==> config.mk <==
export PLATFORM = ihp-sg13g2
export DESIGN_NAME = apb2_mailbox_slave
export DESIGN_NICKNAME = d
export VERILOG_FILES = /design/src/rtl/apb2_mailbox_pkg.sv /design/src/rtl/apb2_mailbox_slave_fifo.sv /design/src/rtl/apb2_mailbox_slave.sv
export SDC_FILE = /design/constraint.sdc
export NUM_CORES = 1
export LEC_CHECK = 0
export BUFFER_PORTS_ARGS = -buffer_cell sg13g2_buf_2
export CAP_MARGIN = 40
export CORE_AREA = 20 20 432 435
export DETAILED_ROUTE_END_ITERATION = 8
export DIE_AREA = 0 0 452 455
export PLACE_DENSITY_LB_ADDON = 0.12
export SLEW_MARGIN = 20
export SYNTH_ARGS = -nofsm -noshare
export SYNTH_HDL_FRONTEND = slang
export SYNTH_SLANG_ARGS = --single-unit
==> constraint.sdc <==
create_clock -name pclk -period 4.73 [get_ports pclk]
set_input_delay 0.473 -clock pclk [delete_from_list [all_inputs] [get_ports pclk]]
set_output_delay 0.473 -clock pclk [all_outputs]
set_load 0.02 [all_outputs]
==> src/rtl/apb2_mailbox_pkg.sv <==
// apb2_mailbox_pkg: register offsets, STATUS/IRQ bit indices and FSM states for the APB2 mailbox slave
package apb2_mailbox_pkg;
  localparam logic [7:0] TXDATA_OFF  = 8'h40;
  localparam logic [7:0] RXDATA_OFF  = 8'h44;
  localparam logic [7:0] STATUS_OFF  = 8'h48;
  localparam logic [7:0] IRQEN_OFF   = 8'h4C;
  localparam logic [7:0] IRQSTAT_OFF = 8'h50;
  localparam int ST_TXFULL  = 0;
  localparam int ST_RXEMPTY = 1;
  localparam int ST_OVF     = 2;
  localparam int ST_UDF     = 3;
  localparam int IRQ_RXNE = 0;
  localparam int IRQ_TXE  = 1;
  localparam int IRQ_OVF  = 2;
  localparam int IRQ_UDF  = 3;
  localparam logic [1:0] S_IDLE   = 2'd0;
  localparam logic [1:0] S_SETUP  = 2'd1;
  localparam logic [1:0] S_ACCESS = 2'd2;
endpackage

==> src/rtl/apb2_mailbox_slave_fifo.sv <==
// mailbox_sync_fifo: single-clock FIFO with first-word-fall-through head and occupancy count
module mailbox_sync_fifo #(
  parameter int WIDTH = 32,
  parameter int DEPTH = 16
) (
  input  logic                     clk,
  input  logic                     rst,
  input  logic                     push,
  input  logic                     pop,
  input  logic [WIDTH-1:0]         wdata,
  output logic [WIDTH-1:0]         rdata,
  output logic                     full,
  output logic                     empty,
  output logic [$clog2(DEPTH):0]   count
);
  localparam int AW = $clog2(DEPTH);
  localparam int CW = AW + 1;
  logic [WIDTH-1:0] mem [DEPTH];
  logic [AW-1:0] wp, rp;
  logic do_push, do_pop;
  assign full    = count == CW'(DEPTH);
  assign empty   = count == '0;
  assign do_push = push & ~full;
  assign do_pop  = pop & ~empty;
  assign rdata   = mem[rp];
  always_ff @(posedge clk or posedge rst) begin
    if (rst) begin
      wp    <= '0;
      rp    <= '0;
      count <= '0;
    end else begin
      if (do_push) wp <= wp + 1'b1;
      if (do_pop) rp <= rp + 1'b1;
      count <= count + CW'(do_push) - CW'(do_pop);
    end
  end
  always_ff @(posedge clk) begin
    if (do_push) mem[wp] <= wdata;
  end
endmodule

==> src/rtl/apb2_mailbox_slave.sv <==
// apb2_mailbox_slave: APB2 slave with byte-strobed control registers, TX/RX mailbox FIFOs and maskable irq
module apb2_mailbox_slave
  import apb2_mailbox_pkg::*;
#(
  parameter int ADDR_WIDTH  = 8,
  parameter int DATA_WIDTH  = 32,
  parameter int NUM_REGS    = 4,
  parameter int FIFO_DEPTH  = 16,
  parameter int WAIT_STATES = 0
) (
  input  logic                     pclk,
  input  logic                     preset,
  input  logic                     psel,
  input  logic                     penable,
  input  logic                     pwrite,
  input  logic [ADDR_WIDTH-1:0]    paddr,
  input  logic [DATA_WIDTH-1:0]    pwdata,
  input  logic [3:0]               pstrb,
  output logic [DATA_WIDTH-1:0]    prdata,
  output logic                     pready,
  output logic                     pslverr,
  output logic [NUM_REGS*32-1:0]   ctrl_o,
  output logic [31:0]              tx_data_o,
  output logic                     tx_valid_o,
  input  logic                     tx_ready_i,
  input  logic [31:0]              rx_data_i,
  input  logic                     rx_valid_i,
  output logic                     rx_ready_o,
  output logic                     irq_o
);
  localparam int CW = $clog2(FIFO_DEPTH) + 1;
  logic [1:0] st_q;
  logic [3:0] wait_q, irqen_q, irqstat;
  logic ovf_q, udf_q, acc, err, done_wr, done_rd, w1c, unused_ok;
  logic h_ctrl, h_tx, h_rx, h_st, h_en, h_is;
  logic tx_full, tx_empty, rx_full, rx_empty;
  logic [CW-1:0] tx_cnt, rx_cnt;
  logic [ADDR_WIDTH-1:0] a;
  logic [ADDR_WIDTH-3:0] idx;
  logic [DATA_WIDTH-1:0] rdata, status, rx_head;
  assign a         = {paddr[ADDR_WIDTH-1:2], 2'b00};
  assign idx       = paddr[ADDR_WIDTH-1:2];
  assign unused_ok = ^paddr[1:0];
  assign h_ctrl    = a < ADDR_WIDTH'(NUM_REGS * 4);
  assign h_tx      = a == ADDR_WIDTH'(TXDATA_OFF);
  assign h_rx      = a == ADDR_WIDTH'(RXDATA_OFF);
  assign h_st      = a == ADDR_WIDTH'(STATUS_OFF);
  assign h_en      = a == ADDR_WIDTH'(IRQEN_OFF);
  assign h_is      = a == ADDR_WIDTH'(IRQSTAT_OFF);
  assign acc       = psel & penable & (st_q == S_SETUP || st_q == S_ACCESS);
  assign pready    = acc & (wait_q == 4'(WAIT_STATES));
  // Full/empty are judged on the pre-cycle FIFO state, so a same-cycle fabric pop/push never rescues the access
  assign err       = pwrite ? ~(h_ctrl | h_tx | h_en | h_is) | (h_tx & tx_full)
                            : ~(h_ctrl | h_rx | h_st | h_en | h_is) | (h_rx & rx_empty);
  assign done_wr   = pready & pwrite & ~err;
  assign done_rd   = pready & ~pwrite & ~err;
  assign w1c       = done_wr & h_is;
  assign pslverr   = pready & err;
  assign prdata    = done_rd ? rdata : '0;
  assign tx_valid_o = ~tx_empty;
  assign rx_ready_o = ~rx_full;
  always_ff @(posedge pclk or posedge preset) begin
    if (preset) begin
      st_q   <= S_IDLE;
      wait_q <= '0;
    end else begin
      st_q   <= !psel ? S_IDLE : !penable ? S_SETUP : (acc & ~pready) ? S_ACCESS : S_IDLE;
      wait_q <= (psel & ~penable) ? '0 : (acc & ~pready) ? wait_q + 1'b1 : wait_q;
    end
  end
  always_comb begin
    status = '0;
    status[23:16] = 8'(rx_cnt);
    status[15:8] = 8'(tx_cnt);
    status[ST_UDF] = udf_q;
    status[ST_OVF] = ovf_q;
    status[ST_RXEMPTY] = rx_empty;
    status[ST_TXFULL] = tx_full;
    irqstat = '0;
    irqstat[IRQ_UDF] = udf_q;
    irqstat[IRQ_OVF] = ovf_q;
    irqstat[IRQ_TXE] = tx_empty;
    irqstat[IRQ_RXNE] = ~rx_empty;
  end
  always_comb begin
    rdata = h_rx ? rx_head : h_st ? status : h_en ? {{(DATA_WIDTH-4){1'b0}}, irqen_q}
          : h_is ? {{(DATA_WIDTH-4){1'b0}}, irqstat} : '0;
    for (int i = 0; i < NUM_REGS; i++)
      if (h_ctrl && idx == (ADDR_WIDTH-2)'(i)) rdata = ctrl_o[32*i +: 32];
  end
  always_ff @(posedge pclk or posedge preset) begin
    if (preset) begin
      ctrl_o  <= '0;
      irqen_q <= '0;
      ovf_q   <= 1'b0;
      udf_q   <= 1'b0;
      irq_o   <= 1'b0;
    end else begin
      for (int i = 0; i < NUM_REGS; i++)
        for (int b = 0; b < 4; b++)
          if (done_wr && h_ctrl && idx == (ADDR_WIDTH-2)'(i) && pstrb[b])
            ctrl_o[32*i+8*b +: 8] <= pwdata[8*b +: 8];
      if (done_wr & h_en) irqen_q <= pwdata[3:0];
      ovf_q <= (pready & pwrite & h_tx & tx_full) | (ovf_q & ~(w1c & pwdata[IRQ_OVF]));
      udf_q <= (pready & ~pwrite & h_rx & rx_empty) | (udf_q & ~(w1c & pwdata[IRQ_UDF]));
      irq_o <= |(irqen_q & irqstat);
    end
  end
  mailbox_sync_fifo #(.WIDTH(DATA_WIDTH), .DEPTH(FIFO_DEPTH)) u_tx (
    .clk(pclk), .rst(preset), .push(done_wr & h_tx), .pop(tx_ready_i), .wdata(pwdata),
    .rdata(tx_data_o), .full(tx_full), .empty(tx_empty), .count(tx_cnt)
  );
  mailbox_sync_fifo #(.WIDTH(DATA_WIDTH), .DEPTH(FIFO_DEPTH)) u_rx (
    .clk(pclk), .rst(preset), .push(rx_valid_i), .pop(done_rd & h_rx), .wdata(rx_data_i),
    .rdata(rx_head), .full(rx_full), .empty(rx_empty), .count(rx_cnt)
  );
endmodule

======== After elaboration in Yosys (flattened, before gate mapping) ========
Memories as Yosys holds them, arrays and structs flattened.
Cells that the tools add are included.
storage, ports and cells
  flip-flop bits (word level) ............. 167
  RAM bits ................................ 1,024
  input port bits ......................... 83
  output and inout bits ................... 197
  logic and storage cells ................. 155
  memories kept ........................... 2
memory list
  memory    words  bits a word  read ports  clocked after memory_dff  wr ports  RTL line                       text
  u_rx.mem  16     32           1           0                         1         apb2_mailbox_slave_fifo.sv:18  logic [WIDTH-1:0] mem [DEPTH];
  u_tx.mem  16     32           1           0                         1         apb2_mailbox_slave_fifo.sv:18
cells by class
  $add $sub $neg .......................... 9
  $lt $le $gt $ge ......................... 1
  equality and inequality tests ........... 12
  mux-type cells .......................... 19
  bitwise logic cells ..................... 52
  reduce and logical (&&, ||, !) cells .... 32
operator list
  kind                                                        count
  two-way mux 32 bit                                          6
  equality test 6 x 5 -> 1 bit, second input constant         5
  AND 1 bit                                                   28
  logical AND 1 bit                                           25
  two-way mux 21 bit                                          1
  adder 4 x 1 -> 4 bit, second input constant                 5
  two-way mux 4 bit                                           4
  equality test 6 x 2 -> 1 bit, second input constant         2
  NOT 1 bit                                                   12
  OR 1 bit                                                    11
  adder 5 x 1 -> 5 bit                                        2
  equality test 5 bit, second input constant                  2
  logical NOT 5 bit                                           2
  subtractor 5 x 1 -> 5 bit                                   2
  less-than comparator 8 x 5 -> 1 bit, second input constant  1
  equality test 6 x 1 -> 1 bit, second input constant         1
  logical NOT 6 bit                                           1
  two-way mux 2 bit                                           3
  two-way mux 1 bit                                           5
  AND 4 bit                                                   1
  logical NOT 4 bit                                           1
  OR reduction 4 bit                                          1
  equality test 2 x 1 -> 1 bit, second input constant         1
  equality test 2 bit, second input constant                  1
  other kinds (2)                                             2

======== Longest topological paths before layout ========
Gate-level depths: netlist of run 1.
  depth in word-level cells ............... 15
  gate-level depth with buffers ........... 12
  depth with buffers taken out ............ 5

======== Cells and area by module ========
Synthesis of run 1 repeated with hierarchy kept, for this count alone.
unflattened totals
  cells, all modules ...................... 3,978
  area, all modules ....................... 104,933.5 µm²
by module, submodules not included
  module                    instances  cells an instance  area each (µm²)  sequential area each (µm²)
  mailbox_sync_fifo (u_tx)  1          1,710              46,144.0         25,719.1
  mailbox_sync_fifo (u_rx)  1          1,700              46,089.4         25,719.1
  apb2_mailbox_slave        1          568                12,700.1         6,907.4

======== Worst setup path before layout of run 1 ========
OpenSTA, ideal clock, no wires.
  kind .................................... input -> output
  start ................................... input port paddr[4]
  end ..................................... output port prdata[10]
  arrival ................................. 1.499 ns
  required time ........................... 4.257 ns
  slack ................................... 2.758 ns
  cell stages on the path ................. 10
  path buffers ............................ 5
  path through ............................ buf_4 > or2_1 > buf_2 > nor3_1 > buf_1 > a22oi_1 > nor2b_1 > buf_1 > buf_2 > a21o_1
between the ends
  longest elaborated chain between the ends .. 11
  elaborated cells between the ends (all ways) .. 37
  classes of those cells .................. 1 x order compare; 8 x eq/ne; 8 x mux; 15 x bitwise; 5 x reduce/logical
RTL lines
  what                                                                                 RTL line                                            text
  from (decl)                                                                          apb2_mailbox_slave.sv:16                            input logic [ADDR_WIDTH-1:0] paddr,
  less-than comparator 8 x 5 -> 1 bit or equality test 6 x 5 -> 1 bit (tied branches)  apb2_mailbox_slave.sv:44, apb2_mailbox_slave.sv:46
  OR 1 bit (4 in a row)                                                                apb2_mailbox_slave.sv:54                            : ~(h_ctrl | h_rx | h_st | h_en | h_is) | (h_rx & rx_empty);
  NOT 1 bit                                                                            apb2_mailbox_slave.sv:54
  OR 1 bit                                                                             apb2_mailbox_slave.sv:54
  two-way mux 1 bit                                                                    apb2_mailbox_slave.sv:53                            assign err = pwrite ? ~(h_ctrl | h_tx | h_en | h_is) | (h_tx & tx_full)
  NOT 1 bit                                                                            apb2_mailbox_slave.sv:56                            assign done_rd = pready & ~pwrite & ~err;
  AND 1 bit                                                                            apb2_mailbox_slave.sv:56
  two-way mux 32 bit *                                                                 apb2_mailbox_slave.sv:59                            assign prdata = done_rd ? rdata : '0;
  to (decl)                                                                            apb2_mailbox_slave.sv:19                            output logic [DATA_WIDTH-1:0] prdata,
Mark *: on every way between the ends. The rest lies on a longest branch, timed or not.

======== Final worst setup path of run 1 ========
  start ................................... register u_rx.rp[3]
  end ..................................... output port prdata[18]
between the ends
  longest elaborated chain between the ends .. 7
RTL lines
  what                             RTL line                       text
  from (decl)                      apb2_mailbox_slave_fifo.sv:19  logic [AW-1:0] wp, rp;
  from (signal assigned)           apb2_mailbox_slave_fifo.sv:33  if (do_pop) rp <= rp + 1'b1;
  memory read (16 x 32 bit)        n/a
  two-way mux 32 bit               apb2_mailbox_slave.sv:86       rdata = h_rx ? rx_head : h_st ? status : h_en ? {{(DATA_WIDTH-4){1'b0}}, irqen_q}
  two-way mux 32 bit (4 in a row)  apb2_mailbox_slave.sv:89       if (h_ctrl && idx == (ADDR_WIDTH-2)'(i)) rdata = ctrl_o[32*i +: 32];
  two-way mux 32 bit               apb2_mailbox_slave.sv:59
Every way passes these cells.

==> run_results.csv, run 1 <==
group,metric,value,unit
sta,min_period,3.41,ns
floorplan,initial_core_util,59.5,%
min_path,min_path_cells,2,
sta,setup_ws,1.32,ns
floorplan,row_count,109,
sta,relSlewSlack,50.3,%
sta,clock-skew-final,0.00842,ns
min_path,hp-class,"primary input to register",
yosys,synth_simple_gate_area_share,2.44,%
sta,rsz0062_at_grt,"no",
worst_setup_path,start_kind,"register",
yosys,synthFlopType,"dfrbpq_1",
yosys,synth_cells,3632,
drt,via_per_inst,6.31,
worst_setup_path,r2r_cells,7,
clock_network,cts_resized,0,
drt,drc_errors,0,
global_routing,grt_pass1_wl,287000,um
worst_setup_path,cp-end-kind,"output port",
placed_design,portBuffers,277,
finish,n_antenna_cell,0,
yosys,synthMuxAreaShare,31.9,%
sta,worst_pin_slew,1.25,ns
worst_setup_path,worstPathArrival,2.94,ns
drt,antenna_left,0,
sta,fin_tns_setup,0,ns
power_and_ir_drop,ir_worst_vdd,4.71,mV
worst_setup_path,critical_path_class,"register to output port",
run_status,violations,"max-fanout violations",
sta,hold_viol_final,0,
yosys,synth_compound_area_share,2.16,%
yosys,synth_warnings,1,
yosys,synth_comb_area_leader,"multiplexers",
job,maxCapViolCount,0,
global_routing,antenna_found_initial,1,
worst_setup_path,r2r_setup_slack,1.67,ns
clock_network,cts_buffers,198,
floorplan,die_h,455,um
floorplan,die_w,452,um
yosys,ys_seq_area_share,57.8,%
global_routing,grt_pass1_vias,34900,
global_routing,grt_max_degree,17,
drt,wl_per_cell,38.7,um
finish,final_cell_mix,"dfrbpq_1 (1191), mux2_1 (1142), tiehi (1024)",
worst_setup_path,rr_startpoint,"wait_q[0]$_DFFE_PP0P_",
sta,maxSlewViolCount,0,
clock_network,cts.clk_slew.worst_paths,0.03,ns
clock_network,cts_root_buffer,"buf_16",
clock_network,hold_buffers,0,
clock_network,cts_setup_buffers,0,
drt,first_pass_iters,4,
global_routing,grt_overflow_total,0,
sta,period_share,72.1,%
yosys,synth_xor_area_share,0.374,%
run_status,outcome,"complete, but fails checks",
floorplan,taps,0,
power_and_ir_drop,leakagePower,4110,nW
power_and_ir_drop,powerDensity,267,nW/um2
placed_design,place.gp.congestion,0.492,
yosys,avgSynthCellArea,27.8,um2
worst_setup_path,path_max_fanout,8,
clock_network,htree_levels,5,
yosys,synthDistinctLibCells,38,
global_routing,grt_use_total,12.2,%
floorplan,boundaryPins,280,
yosys,ys_ff_latch,1191,
yosys,syn_area,101000,um2
placed_design,detailed_place_hpwl,149000,um
drt,drt_iter0_drc,1691,
finish,fin_nets,5185,
sta,setup_viol,0,
finish,area_delta_synth_final,17.2,%
drt,drt_wl_total,198000,um
clock_network,ctsLongestPathBuffers,4,
finish,final_common_cell,"dfrbpq_1",
clock_network,cts_tree,"done",
finish,drive_gt1_share,10.3,%
sta,drv_fanout,1,
floorplan,die-area,206000,um2
drt,vias,32200,
placed_design,post-place-ws,1.44,ns
worst_setup_path,r2r-end,"u_tx.mem[1][21]$_DFFE_PP_",
clock_network,clock-sinks,1191,
clock_network,insertion_delay,0.42,ns
finish,n_fill_cell,6897,
floorplan,core,170000,um2
sta,timing.fmax,0.293,GHz
min_path,worstHoldStart,"rx_data_i[27]",
min_path,holdPathEnd,"u_rx.mem[2][27]$_DFFE_PP_",
worst_setup_path,worstPathRequired,4.26,ns
-- report_power, final --
part | internal [mW] | switching [mW]
logic | 3.19 | 1.54
registers | 16.5 | 0.775
clock network | 6.43 | 3.12
-- cell usage after synthesis, types with 8 or more instances --
library cell | n | area (um2)
nand2b_1 | 14 | 127
buf_1 | 281 | 2040
o21ai_1 | 14 | 127
a21o_1 | 33 | 419
buf_4 | 35 | 508
nand3_1 | 38 | 345
dfrbpq_1 | 1191 | 58300
buf_2 | 97 | 880
buf_8 | 43 | 1010
nand2_1 | 52 | 377
and2_1 | 27 | 245
mux2_2 | 24 | 479
xor2_1 | 8 | 116
a21oi_1 | 28 | 254
buf_16 | 17 | 771
nor3_1 | 28 | 254
mux4_1 | 288 | 11000
mux2_1 | 1142 | 20700
nor2b_1 | 13 | 118
inv_1 | 17 | 92.5
nor2_1 | 25 | 181
nand4_1 | 28 | 305
a22oi_1 | 118 | 1280
xnor2_1 | 18 | 261
-- layer usage --
layer | vias to the layer above | track usage (%) | share of wire, % | wire, um
Metal3 | 549 | 19.8 | 45 | 88100
Metal5 | - | 0 | 0.028 | 55
Metal2 | 15200 | 29.6 | 53 | 105000
Metal1 | 16500 | - | - | -
Metal4 | 10 | 0.100 | 2.2 | 4330
-- critical path, stage by stage, from the launching register on --
cell and delay (ns):
dfrbpq_1 0.27, buf_1 0.23, nor2b_1 0.53, buf_1 0.34
buf_1 0.34, a22oi_1 0.21, a21oi_1 0.25, a21o_1 0.21
buf_2 0.14
-- final cells by class --
class / instances / area, um2 / area share [%]
Clock buffer: 209 / 9480 / 8.01
Inverter: 18 / 103 / 0.0874
Timing Repair Buffer: 726 / 5790 / 4.89
Multi-Input combinational cell: 1943 / 37200 / 31.4
Clock inverter: 1 / 5.44 / 0.00460
Tie cell: 1024 / 7430 / 6.28
Sequential cell: 1191 / 58300 / 49.3
-- cell families (layout without fill, tap and decap cells) --
logic type,Yosys count,after routing
mux,1454,1454
buf+inv,497,954
simple gates,263,263
flops,1191,1191
other cells,1,1024
compound gates,200,200
xor+xnor,26,26
-- sequential cells by signal, indices dropped and copies added (netlist names), 2 cells and up --
register,count
u_rx.rp,4
u_rx.mem,512
u_tx.count,5
st_q,2
u_tx.wp,4
wait_q,4
u_rx.count,5
u_tx.rp,4
u_rx.wp,4
ctrl_o,128
irqen_q,4
u_tx.mem,512
-- through the flow --
step                      instance area, um2  instances  utilization (%)  hold slack, ns  total power, mW
after floorplan                       108000       4655                -           0.281             21.2
after global placement                109000       4902             64.2           0.301             22.0
after detailed placement              109000       4902             64.2           0.306             22.1
after CTS                             118000       5112             69.7           0.168             31.6
after global routing                  118000       5112             69.7           0.171             32.4
final                                 118000       5112             69.7           0.256             31.6
-- worst max-delay path by stage --
stage	to	slack (ns)	cells past startpoint	startpoint
CTS	prdata[18]	1.25	8	u_rx.rp[3]$_DFFE_PP0P_
detailed placement	u_tx.mem[1][25]$_DFFE_PP_	1.44	9	paddr[3]
global route	prdata[11]	1.13	9	u_rx.rp[3]$_DFFE_PP0P_
global placement	u_tx.mem[1][21]$_DFFE_PP_	1.52	9	paddr[3]
floorplan	ctrl_o[0]$_DFFE_PP0P_	1.21	1	preset
finish	prdata[18]	1.32	8	u_rx.rp[3]$_DFFE_PP0P_
Note: power is estimated with default switching activity, not from simulation.
==> run 2, diff against run 1 <==
Settings changed: CORE_AREA 20 20 432 435 to 20 20 450 453, DIE_AREA 0 0 452 455 to 0 0 470 473.
Clock period 4.73 ns to 2.9 ns, I/O delays scaled along.
==> run_results.csv, run 2 (synthesized netlist as in run 1, its figures left out) <==
group,metric,value,unit
floorplan,die_h,473,um
global_routing,grt_util_metal3,18.3,%
clock_network,cts_buffers,198,
sta,setup_viol,0,
run_status,outcome,"complete, but fails checks",
worst_setup_path,path_max_fanout,8,
min_path,hp-class,"primary input to register",
finish,n_antenna_cell,0,
placed_design,portBuffers,277,
finish,final_cell_mix,"dfrbpq_1 (1191), mux2_1 (1142), tiehi (1024)",
global_routing,grt_overflow_total,0,
global_routing,grt_max_degree,17,
sta,clock-skew-final,0.00856,ns
worst_setup_path,cpPeakStageDelay,0.31,ns
placed_design,detailed_place_hpwl,152000,um
sta,fin_tns_setup,0,ns
global_routing,grt_use_total,11.4,%
worst_setup_path,worstPathArrival,2.33,ns
drt,via_per_inst,6.16,
worst_setup_path,start_kind,"register",
placed_design,post-place-ws,0.379,ns
sta,period_share,90.3,%
finish,fin_nets,5284,
drt,drt_wl_total,199000,um
clock_network,insertion_delay,0.42,ns
floorplan,initial_core_util,55.0,%
sta,rsz0062_at_grt,"no",
finish,drive_gt1_share,11.6,%
clock_network,cts.clk_slew.worst_paths,0.02,ns
global_routing,grt_pass1_wl,289000,um
sta,drv_fanout,1,
sta,timing.fmax,0.382,GHz
run_status,violations,"max-fanout violations",
sta,hold_viol_final,0,
min_path,worstHoldStart,"rx_data_i[7]",
placed_design,place.gp.congestion,0.501,
drt,drc_errors,0,
clock_network,clock-sinks,1191,
sta,setup_ws,0.281,ns
worst_setup_path,crit_top_cell,"buf_1",
floorplan,boundaryPins,280,
power_and_ir_drop,powerDensity,432,nW/um2
clock_network,cts_root_buffer,"buf_16",
worst_setup_path,cpMaxStageDelayCell,"buf_1",
finish,area_delta_synth_final,18.3,%
worst_setup_path,rr_startpoint,"u_rx.count[0]$_DFF_PP0_",
worst_setup_path,crit_family,"buffers and inverters",
floorplan,die-area,222000,um2
sta,relSlewSlack,71.6,%
power_and_ir_drop,leakagePower,4890,nW
worst_setup_path,cp.buffers_inverters,4,
drt,first_pass_iters,4,
sta,worst_pin_slew,0.712,ns
global_routing,metal2_usage,27.9,%
sta,min_period,2.62,ns
global_routing,grt_pass1_vias,35200,
drt,drt_iter0_drc,1528,
drt,vias,32100,
global_routing,antenna_found_initial,3,
worst_setup_path,critPathLaunch,"u_rx.rp[2]$_DFFE_PP0P_",
job,maxCapViolCount,0,
power_and_ir_drop,ir_worst_vdd,6.74,mV
floorplan,die_w,470,um
clock_network,htree_levels,5,
worst_setup_path,critical_path.cell_chain,"buf_1 -> buf_1 -> buf_1 -> mux4_1 -> a22oi_1 -> a21o_1 -> nand4_1 -> and2_1 -> buf_2",
sta,maxSlewViolCount,0,
global_routing,grt_most_used_layer,"Metal2",
drt,antenna_left,0,
clock_network,ctsLongestPathBuffers,4,
sta,whs,0.0819,ns
floorplan,core,183000,um2
finish,reg.largest.list,"u_rx.mem: 512 flops, u_tx.mem: 512 flops, ctrl_o: 128 flops",
drt,wl_per_cell,38.2,um
finish,utilization,65.1,%
global_routing,grt_use_metal4,0.330,%
finish,final_common_cell,"dfrbpq_1",
worst_setup_path,cp-end-kind,"output port",
floorplan,taps,0,
worst_setup_path,critical_path_class,"register to output port",
floorplan,row_count,113,
worst_setup_path,worstPathRequired,2.61,ns
clock_network,cts_tree,"done",
==> run 2: changes by cell type in the layout (fill, tap and decap cells not counted), moves of 3 or more <==
| cell | delta |
|---|---|
| buf_4 | +14 |
| buf_1 | +9 |
| buf_8 | +3 |
| buf_2 | +61 |
| dlygate4sd3_1 | +12 |
==> run 2: layer usage <==
| layer | share of wire, % | up-vias | wire (um) |
|---|---|---|---|
| Metal1 | - | 16700 | - |
| Metal2 | 54 | 14900 | 106000 |
| Metal3 | 44 | 504 | 87800 |
| Metal4 | 2.4 | 5 | 4750 |
| Metal5 | 0.020 | - | 40 |
==> run 2: power by group <==
| part | internal (mW) | switching (mW) | total [mW] |
|---|---|---|---|
| clock | 10.5 | 5.11 | 15.6 |
| combinational | 5.25 | 2.50 | 7.76 |
| sequential | 27.0 | 1.30 | 28.3 |
| total | 42.7 | 8.91 | 51.6 |
==> run 2: metrics by stage <==
stage,instance area [um2],instances,total power [mW]
final,119000,5211,51.6
after detailed placement,110000,4987,36.2
after floorplan,108000,4655,34.6
after global placement,110000,4987,36.0
after global routing,119000,5211,53.0
after CTS,119000,5209,51.7
==> run 2: area by class of cell <==
class | count | area (um2)
Inverter | 18 | 105
Fill cell | 8038 | 64100
Sequential cell | 1191 | 58300
Timing Repair Buffer | 825 | 6880
Clock inverter | 1 | 5.44
Multi-Input combinational cell | 1943 | 37200
Clock buffer | 209 | 9480
Tie cell | 1024 | 7430
==> run 2: path summary, 6_finish.rpt <==
kind                       depth (start not counted)                         to  slack [ns]
max in group asynchronous                          6     ctrl_o[86]$_DFFE_PP0P_        1.79
setup reg to reg                                   8   u_rx.mem[3][5]$_DFFE_PP_        0.45
hold reg to reg                                    1  u_tx.mem[0][22]$_DFFE_PP_        0.31
hold / removal                                     2   u_rx.mem[0][7]$_DFFE_PP_        0.08
min in group asynchronous                          2    u_rx.count[1]$_DFF_PP0_        0.21
setup / recovery                                   9                 prdata[25]        0.28
==> run 2: worst register-to-register path, stage by stage (launching register included) <==
cell      delay, ns
dfrbpq_1       0.24
buf_1          0.16
nor3_1         0.08
a21oi_1        0.26
nand3_1        0.33
nor3_1         0.41
buf_1          0.28
buf_1          0.34
mux2_1         0.24
==> run 2: repair_timing <==
item | CTS | global route
hold buffers | 12 | 0
gates resized for setup | 1 | 1
pin swaps | 0 | 1
setup buffers | 0 | 2
hold endpoints to repair | 22 | 0
setup endpoints to repair | 11 | 15
==> run 3, diff against run 2 <==
Settings changed: CAP_MARGIN 40 to default, GPL_TIMING_DRIVEN from default to 0, SLEW_MARGIN 20 to 25.
==> run_results.csv, run 3 (synthesized netlist as in run 1, its figures left out) <==
group,metric,value,unit
run_status,outcome,"complete, but fails checks",
run_status,violations,"max-fanout violations",
finish,n_antenna_cell,0,
power_and_ir_drop,finalPower,52.4,mW
drt,via_per_inst,6.57,
worst_setup_path,worstPathArrival,2.43,ns
floorplan,die_h,473,um
power_and_ir_drop,powerDensity,429,nW/um2
job,maxCapViolCount,0,
sta,min_period,2.72,ns
worst_setup_path,worstPathRequired,2.61,ns
worst_setup_path,start_kind,"register",
sta,setup_ws,0.181,ns
floorplan,taps,0,
finish,final_cell_mix,"dfrbpq_1 (1191), mux2_1 (1142), tiehi (1024)",
worst_setup_path,critical_path.cell_chain,"buf_1 -> buf_2 -> buf_4 -> buf_2 -> buf_8 -> mux4_1 -> a22oi_1 -> a21oi_2 -> a21o_1 -> buf_2",
sta,maxSlewViolCount,0,
drt,drt_wl_total,248000,um
sta,rsz0062_at_grt,"no",
worst_setup_path,cp-end-kind,"output port",
floorplan,initial_core_util,55.0,%
drt,vias,35500,
clock_network,clock-sinks,1191,
placed_design,place_area,113000,um2
drt,antenna_left,0,
placed_design,post-place-ws,-0.225,ns
worst_setup_path,path_max_fanout,8,
drt,first_pass_iters,5,
sta,period_share,93.8,%
clock_network,cts_buffers,198,
sta,clock-skew-final,0.00819,ns
placed_design,place.gp.congestion,0.492,
sta,fin_tns_setup,0,ns
power_and_ir_drop,switching_share,18.2,%
global_routing,grt_use_total,14.1,%
finish,multiInputGateArea,37300,um2
floorplan,boundaryPins,280,
min_path,hp-class,"primary input to register",
sta,whs,0.102,ns
power_and_ir_drop,power_switching,9.55,mW
placed_design,portBuffers,205,
clock_network,cts.clk_slew.worst_paths,0.02,ns
finish,utilization,66.7,%
sta,relSlewSlack,74.2,%
finish,stdcell_count,5395,
floorplan,core,183000,um2
power_and_ir_drop,p_int,42.9,mW
global_routing,grt_overflow_total,0,
sta,drv_fanout,1,
power_and_ir_drop,ir_worst_vdd,8.53,mV
clock_network,cts_tree,"done",
floorplan,die_w,470,um
worst_setup_path,crit_top_cell,"buf_2",
floorplan,die-area,222000,um2
sta,timing.fmax,0.368,GHz
sta,setup_viol,0,
power_and_ir_drop,clkPwrFrac,29.9,%
worst_setup_path,critical_path_class,"register to output port",
drt,drc_errors,0,
sta,worst_pin_slew,0.648,ns
finish,design_area,122000,um2
drt,wl_metal3,103000,um
power_and_ir_drop,p_comb_share,16.4,%
drt,metal2_length,130000,um
finish,drive_gt1_share,12.8,%
clock_network,ctsLongestPathBuffers,4,
drt,drt_iter0_drc,2541,
finish,n_fill_cell,7920,
finish,reg.largest.list,"u_rx.mem: 512 flops, u_tx.mem: 512 flops, ctrl_o: 128 flops",
global_routing,grt_pass1_wl,341000,um
worst_setup_path,cpMaxStageDelayCell,"mux4_1",
placed_design,detailed_place_hpwl,196000,um
clock_network,htree_levels,5,
power_and_ir_drop,seqPwrFrac,53.7,%
clock_network,cts_root_buffer,"buf_16",
global_routing,grt_pass1_vias,36700,
drt,wl_per_cell,46.0,um
finish,fin_nets,5468,
finish,ff_latch_area,58300,um2
worst_setup_path,r2r_setup_slack,0.51,ns
global_routing,antenna_found_initial,5,
floorplan,row_count,113,
finish,final_common_cell,"dfrbpq_1",
drt,route.metal4.wl,14200,um
clock_network,insertion_delay,0.42,ns
placed_design,place_inst,5184,
power_and_ir_drop,leakagePower,4770,nW
worst_setup_path,cpPeakStageDelay,0.28,ns
sta,hold_viol_final,0,
global_routing,grt_max_degree,17,
finish,area_delta_synth_final,21.2,%
run 3: path summary, 6_finish.rpt:
path / start / end / depth (start not counted)
min in group asynchronous: preset / ctrl_o[85]$_DFFE_PP0P_ / 4
setup reg to reg: wait_q[0]$_DFFE_PP0P_ / u_tx.mem[0][13]$_DFFE_PP_ / 14
max in group asynchronous: preset / ctrl_o[106]$_DFFE_PP0P_ / 7
setup / recovery: u_rx.rp[0]$_DFFE_PP0P_ / prdata[17] / 10
hold reg to reg: u_tx.mem[4][20]$_DFFE_PP_ / u_tx.mem[4][20]$_DFFE_PP_ / 1
hold / removal: pwdata[0] / u_tx.mem[15][0]$_DFFE_PP_ / 2
run 3: layout make-up:
class / count / share of cell area (%)
inverters: 18 / 0.0860
clock inverters: 1 / 0.00445
tie cells: 1024 / 6.08
flip-flops and latches: 1191 / 47.7
multi-input cells: 1943 / 30.5
clock buffers: 209 / 7.75
repair buffers: 530 / 3.59
plain buffers: 479 / 4.34
run 3: critical path: cells and delay by family, from the launching register on:
kind	cells	cell delay, ns
buffers and inverters	6	1.04
AOI/OAI and AO/OA	3	0.53
muxes	1	0.28
DFF	1	0.17
run 3: metal layers:
metal,part of all wire (%),GRT usage [%]
Metal5,0.056,0
Metal3,42,21.3
Metal2,53,35.3
Metal4,5.7,1.57
run 3: repair_timing:
item / CTS / global route
gates resized for setup: 42 / 26
hold endpoints to repair: 0 / 0
setup endpoints to repair: 31 / 42
setup buffers: 0 / 1
hold buffers: 0 / 0
pin swaps: 0 / 1
run 3: power by group through the flow:
stage / registers, mW / clock network, mW / logic (mW)
floorplan: 27.9 / 0 / 6.74
global placement: 28.2 / 0 / 8.10
detailed placement: 28.3 / 0 / 8.48
CTS: 28.1 / 15.6 / 8.54
global route: 28.4 / 16.2 / 9.03
finish: 28.2 / 15.7 / 8.59
